## config.mk

```make
export PLATFORM = asap7
export DESIGN_NAME = alu_sequencer
export DESIGN_NICKNAME = d
export VERILOG_FILES = /design/src/rtl/alu_sequencer.sv
export SDC_FILE = /design/constraint.sdc
export NUM_CORES = 1
export LEC_CHECK = 0
export BUFFER_PORTS_ARGS = -buffer_cell BUFx2_ASAP7_75t_R
export CORE_UTILIZATION = 53
export CORNER = BC
export CTS_BUF_LIST = BUFx16f_ASAP7_75t_R
export DETAILED_ROUTE_END_ITERATION = 8
export PLACE_DENSITY = 0.87
export SYNTH_ARGS = -nofsm -noshare
export SYNTH_HDL_FRONTEND = slang
export SYNTH_SLANG_ARGS = --single-unit
```

## constraint.sdc

```tcl
# times in ps, capacitances in fF
create_clock -name clk -period 260 [get_ports clk]
set_input_delay 78 -clock clk [delete_from_list [all_inputs] [get_ports clk]]
set_output_delay 78 -clock clk [all_outputs]
set_load 2 [all_outputs]
```

## src/rtl/alu_sequencer.sv

```systemverilog
// rtl/alu_sequencer.sv - multi-cycle fetch/decode/execute/writeback sequencer for the 16-bit ALU
//
// Fetches 32-bit instructions over a req/ack port and reads operands from a
// register file with combinational read and synchronous write. It drives the
// external combinational ALU, samples its outputs, and writes results back.
// It owns pc and the carry/bool/zero architectural flags.
//
// Ports:
//   clk, rst_n                 clock, asynchronous active-low reset
//   start                      restart pulse, honoured in IDLE/HALT only
//   imem_req/addr/ack/data     instruction fetch handshake
//   rf_ra1/ra2, rf_rd1/rd2     register read port (rs1/rs2)
//   rf_we/wa/wd                register write port (rd)
//   alu_opcode/r1/r2/imm       ALU operand outputs
//   alu_acc/carry/bool         ALU result inputs
//   carry/bool/zero_flag       architectural flags
//   pc, busy, halted, illegal  status
module alu_sequencer #(
  parameter int              PC_W     = 8,
  parameter logic [PC_W-1:0] START_PC = '0
) (
  input  logic            clk,
  input  logic            rst_n,
  input  logic            start,
  output logic            imem_req,
  output logic [PC_W-1:0] imem_addr,
  input  logic            imem_ack,
  input  logic [31:0]     imem_data,
  output logic [2:0]      rf_ra1,
  output logic [2:0]      rf_ra2,
  input  logic [15:0]     rf_rd1,
  input  logic [15:0]     rf_rd2,
  output logic            rf_we,
  output logic [2:0]      rf_wa,
  output logic [15:0]     rf_wd,
  output logic [4:0]      alu_opcode,
  output logic [15:0]     alu_r1,
  output logic [15:0]     alu_r2,
  output logic [15:0]     alu_imm,
  input  logic [15:0]     alu_acc,
  input  logic            alu_carry,
  input  logic            alu_bool,
  output logic            carry_flag,
  output logic            bool_flag,
  output logic            zero_flag,
  output logic [PC_W-1:0] pc,
  output logic            busy,
  output logic            halted,
  output logic            illegal
);

  typedef enum logic [2:0] {
    S_IDLE,
    S_FETCH,
    S_DECODE,
    S_EXEC,
    S_WB,
    S_HALT
  } state_t;

  localparam logic [4:0] OP_LAST_ALU = 5'd14;
  localparam logic [4:0] OP_CMP_LO   = 5'd5;
  localparam logic [4:0] OP_CMP_HI   = 5'd8;
  localparam logic [4:0] OP_BRB      = 5'd15;
  localparam logic [4:0] OP_JMP      = 5'd16;
  localparam logic [4:0] OP_HALT     = 5'd31;

  state_t      state;
  logic [4:0]  op;
  logic [2:0]  rd;
  logic [15:0] imm;

  logic is_alu;
  logic is_cmp;
  logic op_sets_carry;
  logic [PC_W-1:0] pc_next_seq;
  logic [PC_W-1:0] imm_target;

  // Instruction bits [17:16] carry no meaning.
  logic unused_bits;
  assign unused_bits = ^imem_data[17:16];

  assign imem_addr     = pc;
  assign is_alu        = (op <= OP_LAST_ALU);
  assign is_cmp        = (op >= OP_CMP_LO) && (op <= OP_CMP_HI);
  assign op_sets_carry = (op <= 5'd1);
  assign pc_next_seq   = pc + 1'b1;
  assign imm_target    = imm[PC_W-1:0];

  always_ff @(posedge clk or negedge rst_n) begin
    if (!rst_n) begin
      state      <= S_IDLE;
      pc         <= START_PC;
      op         <= '0;
      rd         <= '0;
      imm        <= '0;
      imem_req   <= 1'b0;
      rf_ra1     <= '0;
      rf_ra2     <= '0;
      rf_we      <= 1'b0;
      rf_wa      <= '0;
      rf_wd      <= '0;
      alu_opcode <= '0;
      alu_r1     <= '0;
      alu_r2     <= '0;
      alu_imm    <= '0;
      carry_flag <= 1'b0;
      bool_flag  <= 1'b0;
      zero_flag  <= 1'b0;
      busy       <= 1'b0;
      halted     <= 1'b0;
      illegal    <= 1'b0;
    end else begin
      case (state)
        S_IDLE: begin
          if (start) begin
            pc       <= START_PC;
            state    <= S_FETCH;
            imem_req <= 1'b1;
            busy     <= 1'b1;
          end
        end

        S_FETCH: begin
          if (imem_ack) begin
            op       <= imem_data[31:27];
            rd       <= imem_data[26:24];
            rf_ra1   <= imem_data[23:21];
            rf_ra2   <= imem_data[20:18];
            imm      <= imem_data[15:0];
            imem_req <= 1'b0;
            state    <= S_DECODE;
          end
        end

        // The ALU operand registers double as the latched operands.
        S_DECODE: begin
          alu_opcode <= op;
          alu_r1     <= rf_rd1;
          alu_r2     <= rf_rd2;
          alu_imm    <= imm;
          state      <= S_EXEC;
        end

        // Only the ALU outputs the opcode defines are sampled; the rest are stale.
        S_EXEC: begin
          if (is_alu && is_cmp) begin
            bool_flag <= alu_bool;
            pc        <= pc_next_seq;
            state     <= S_FETCH;
            imem_req  <= 1'b1;
          end else if (is_alu) begin
            rf_we     <= 1'b1;
            rf_wa     <= rd;
            rf_wd     <= alu_acc;
            zero_flag <= (alu_acc == 16'h0000);
            if (op_sets_carry) begin
              carry_flag <= alu_carry;
            end
            state <= S_WB;
          end else if (op == OP_BRB) begin
            pc       <= bool_flag ? imm_target : pc_next_seq;
            state    <= S_FETCH;
            imem_req <= 1'b1;
          end else if (op == OP_JMP) begin
            pc       <= imm_target;
            state    <= S_FETCH;
            imem_req <= 1'b1;
          end else begin
            // HALT or undefined opcode: pc stays on the halting instruction.
            illegal <= (op != OP_HALT);
            halted  <= 1'b1;
            busy    <= 1'b0;
            state   <= S_HALT;
          end
        end

        S_WB: begin
          rf_we    <= 1'b0;
          pc       <= pc_next_seq;
          state    <= S_FETCH;
          imem_req <= 1'b1;
        end

        S_HALT: begin
          if (start) begin
            pc       <= START_PC;
            illegal  <= 1'b0;
            halted   <= 1'b0;
            busy     <= 1'b1;
            imem_req <= 1'b1;
            state    <= S_FETCH;
          end
        end

        default: begin
          state <= S_IDLE;
        end
      endcase
    end
  end

endmodule

```

==> results.cfg <==
[final_layout]
fin_util_pct = 70.1
nets = 958
area_growth_pct = 30.5
layout-drive-gt1-share_pct = 36.4
final_area_um2 = 109
fillers = 848
antennaDiodeCount = 0

[detailed_routing]
drc = 0
finalWirelength_mm = 1.68
ant_nets = 0
drt_iter0_drc = 156
vias = 6181
vias_per_cell = 6.33
wl_per_cell_um = 1.72
drt_first_pass_iters = 4

[hold_path]
hp-class = flip-flop to flip-flop
worstHoldStart = zero_flag
min_to = zero_flag
whs_path_depth = 1

[timing]
skew_ps = 9.09
slew_viol_final = 0
rsz0062_at_grt = false
slew_headroom_pct = 67.5
setup_violations = 0
hold_viol = 0
finalCritPeriodShare_pct = 88.7
fmaxAchievable_ghz = 4.34
fin_crit_ps = 231
tns_ps = 0
worst_slew_pin_slew_ps = 104

[setup_path]
rrSetupSlack_ps = 29
end_kind = flip-flop
path_class = flip-flop to flip-flop
r2r_start = state[2]
cp_data_required_time_ps = 297
reg2reg_depth = 6
cp_max_fo = 10
cp_data_arrival_time_ps = 267
start_kind = flip-flop
rr_endpoint = imem_addr[2]

[status]
status = complete, no violations

[power]
p_comb_share_pct = 42.8
powerDensity_nw_per_um2 = 37800
power.share.switching_pct = 35.6
power_frac_clock_pct = 22.9
p_sw_mw = 1.47
power.share.sequential_pct = 34.3
leakage_nw = 52.1
finalPower_mw = 4.12
intPower_mw = 2.65
vdd_drop_max_mv = 9.49

[logic_synthesis]
synthesis.area_um2 = 83.6
ys_warn_count = 1
yosys_register_bits = 121
seq_area_frac_synth_pct = 54.9
synth_ff_type = DFFASRHQNx1
syn_area_per_cell_um2 = 0.145
synthArstFlopShare_pct = 100
synth.distinct_cells = 35
synthCells = 578

[floorplan]
rows = 46
coreArea_um2 = 156
dieArea_um2 = 212
die_h_um = 14.6
initial_utilization_pct = 53.7
die_w_um = 14.6
pin_count = 188

[cts]
postCtsSetupBuffers = 0
cts_hold_buf = 0
cts_root_buffer = BUFx16f
cts.sinks = 121
cts_resized = 0
cts_made_buffers = 17
clk_latency_ps = 50
cts.clk_slew.worst_paths_ps = 9
cts_tree = done
clk_path_buf_depth = 2
htreeDepth = 4

[grt]
grt_pass1_wl_mm = 2.68
grt_start_max_net_pins = 51
grt_pass1_vias = 5654
gr-usage-all-layers_pct = 9.82
grt_overflow = 0

[flow_run]
drv_cap = 0

[placement]
numPortBuffers = 185
routabilityCongestion = 0.587
placed_cell_area_um2 = 103
dpl.hpwl_mm = 1.26
metrics by stage:
step	worst slack [ps]	hold WS [ps]	cells
after global routing	25.7	40.0	977
after detailed placement	38.1	38.4	945
final	29.5	38.7	977
after CTS	32.8	38.5	977
after global placement	40.1	37.9	945
after floorplan	59.0	36.9	698
sequential cells by signal, summed over array words and instances (netlist names):
name        flops
rd              3
illegal         1
rf_wd          16
imm            16
alu_r2         16
imem_req        1
zero_flag       1
op              5
rf_ra1          3
rf_wa           3
rf_ra2          3
rf_we           1
alu_imm        16
imem_addr       8
alu_opcode      5
alu_r1         16
state           3
busy            1
bool_flag       1
carry_flag      1
halted          1
power groups by stage:
stage	registers [mW]	clock network [mW]	logic [mW]
floorplan	1.35	0	1.42
global placement	1.42	0	1.74
detailed placement	1.42	0	1.76
CTS	1.41	0.949	1.77
global route	1.43	0.975	1.85
finish	1.41	0.942	1.76
how the worst max path moves through the flow:
stage                   from            to  slack (ps)  depth (start not counted)
floorplan           state[1]  imem_addr[5]          59                          8
global route           op[3]  imem_addr[5]          26                          6
finish              state[2]  imem_addr[2]          29                          6
detailed placement     op[3]  imem_addr[5]          38                          6
CTS                    op[3]  imem_addr[1]          33                          6
global placement       op[3]  imem_addr[3]          40                          6
layout by cell type (no fill, tap or decap), drive strengths merged, types with 10 or more instances in the layout:
| cell | instances |
|---|---|
| NAND2 | 30 |
| AND2 | 41 |
| TIEHI | 121 |
| BUF | 214 |
| AO21 | 91 |
| AND3 | 23 |
| OA21 | 33 |
| OR3 | 10 |
| NOR2 | 38 |
| INV | 119 |
| DFFASRHQN | 121 |
Yosys cell counts (3+ instances only):
master / count / share of area, %
AND2x2: 41 / 4.3
AND3x1: 23 / 2.4
AND4x1: 3 / 0.37
AO21x1: 91 / 9.5
AOI21x1: 3 / 0.42
BUFx2: 30 / 2.6
BUFx3: 4 / 0.42
BUFx6f: 6 / 1.0
DFFASRHQNx1: 121 / 55
INVx1: 100 / 5.2
INVx2: 3 / 0.21
NAND2x1: 29 / 3.0
NOR2x1: 38 / 4.0
OA21x2: 33 / 4.0
OA33x2: 3 / 0.52
OAI21x1: 4 / 0.56
OAI22x1: 6 / 1.0
OR2x2: 4 / 0.42
OR3x1: 10 / 1.0
OR4x1: 6 / 0.73
worst max-delay path: stages, from the launching register on:
cell and delay (ps):
DFFASRHQNx1 67, INVx4 15, OR3x1 41, OR2x2 25
OA21x2 28, AO21x1 19, OA22x2 18
kinds of logic after synthesis:
logic type / count (synthesis) / share of synthesized area (%)
flip-flops: 121 / 54.9
AND/OR/NAND/NOR: 156 / 16.6
XOR/XNOR: 1 / 0.192
adder cells (fa/ha/maj): 2 / 0.314
other: 1 / 0.0523
buffers and inverters: 146 / 9.91
AO/OA/AOI/OAI: 151 / 18.1
layout make-up:
type / count / area [um2] / area share [%]
repair buffers: 197 / 14.8 / 13.6
inverters: 104 / 4.64 / 4.25
flip-flops and latches: 121 / 45.9 / 42.1
multi-input cells: 310 / 29.4 / 27.0
clock inverters: 15 / 0.875 / 0.802
clock buffers: 17 / 5.45 / 5.00
well taps: 92 / 2.68 / 2.46
tie cells: 121 / 5.29 / 4.85
routing by layer:
layer / GRT usage (%) / up-vias / wire [um]
M4: 4.19 / 108 / 211
M6: 0 / 0 / 0
M7: 0 / - / 0
M3: 18.6 / 452 / 787
M1: - / 2301 / -
M5: 4.13 / 0 / 99
M2: 21.7 / 3320 / 584
Note: power is estimated with default switching activity, not from simulation.
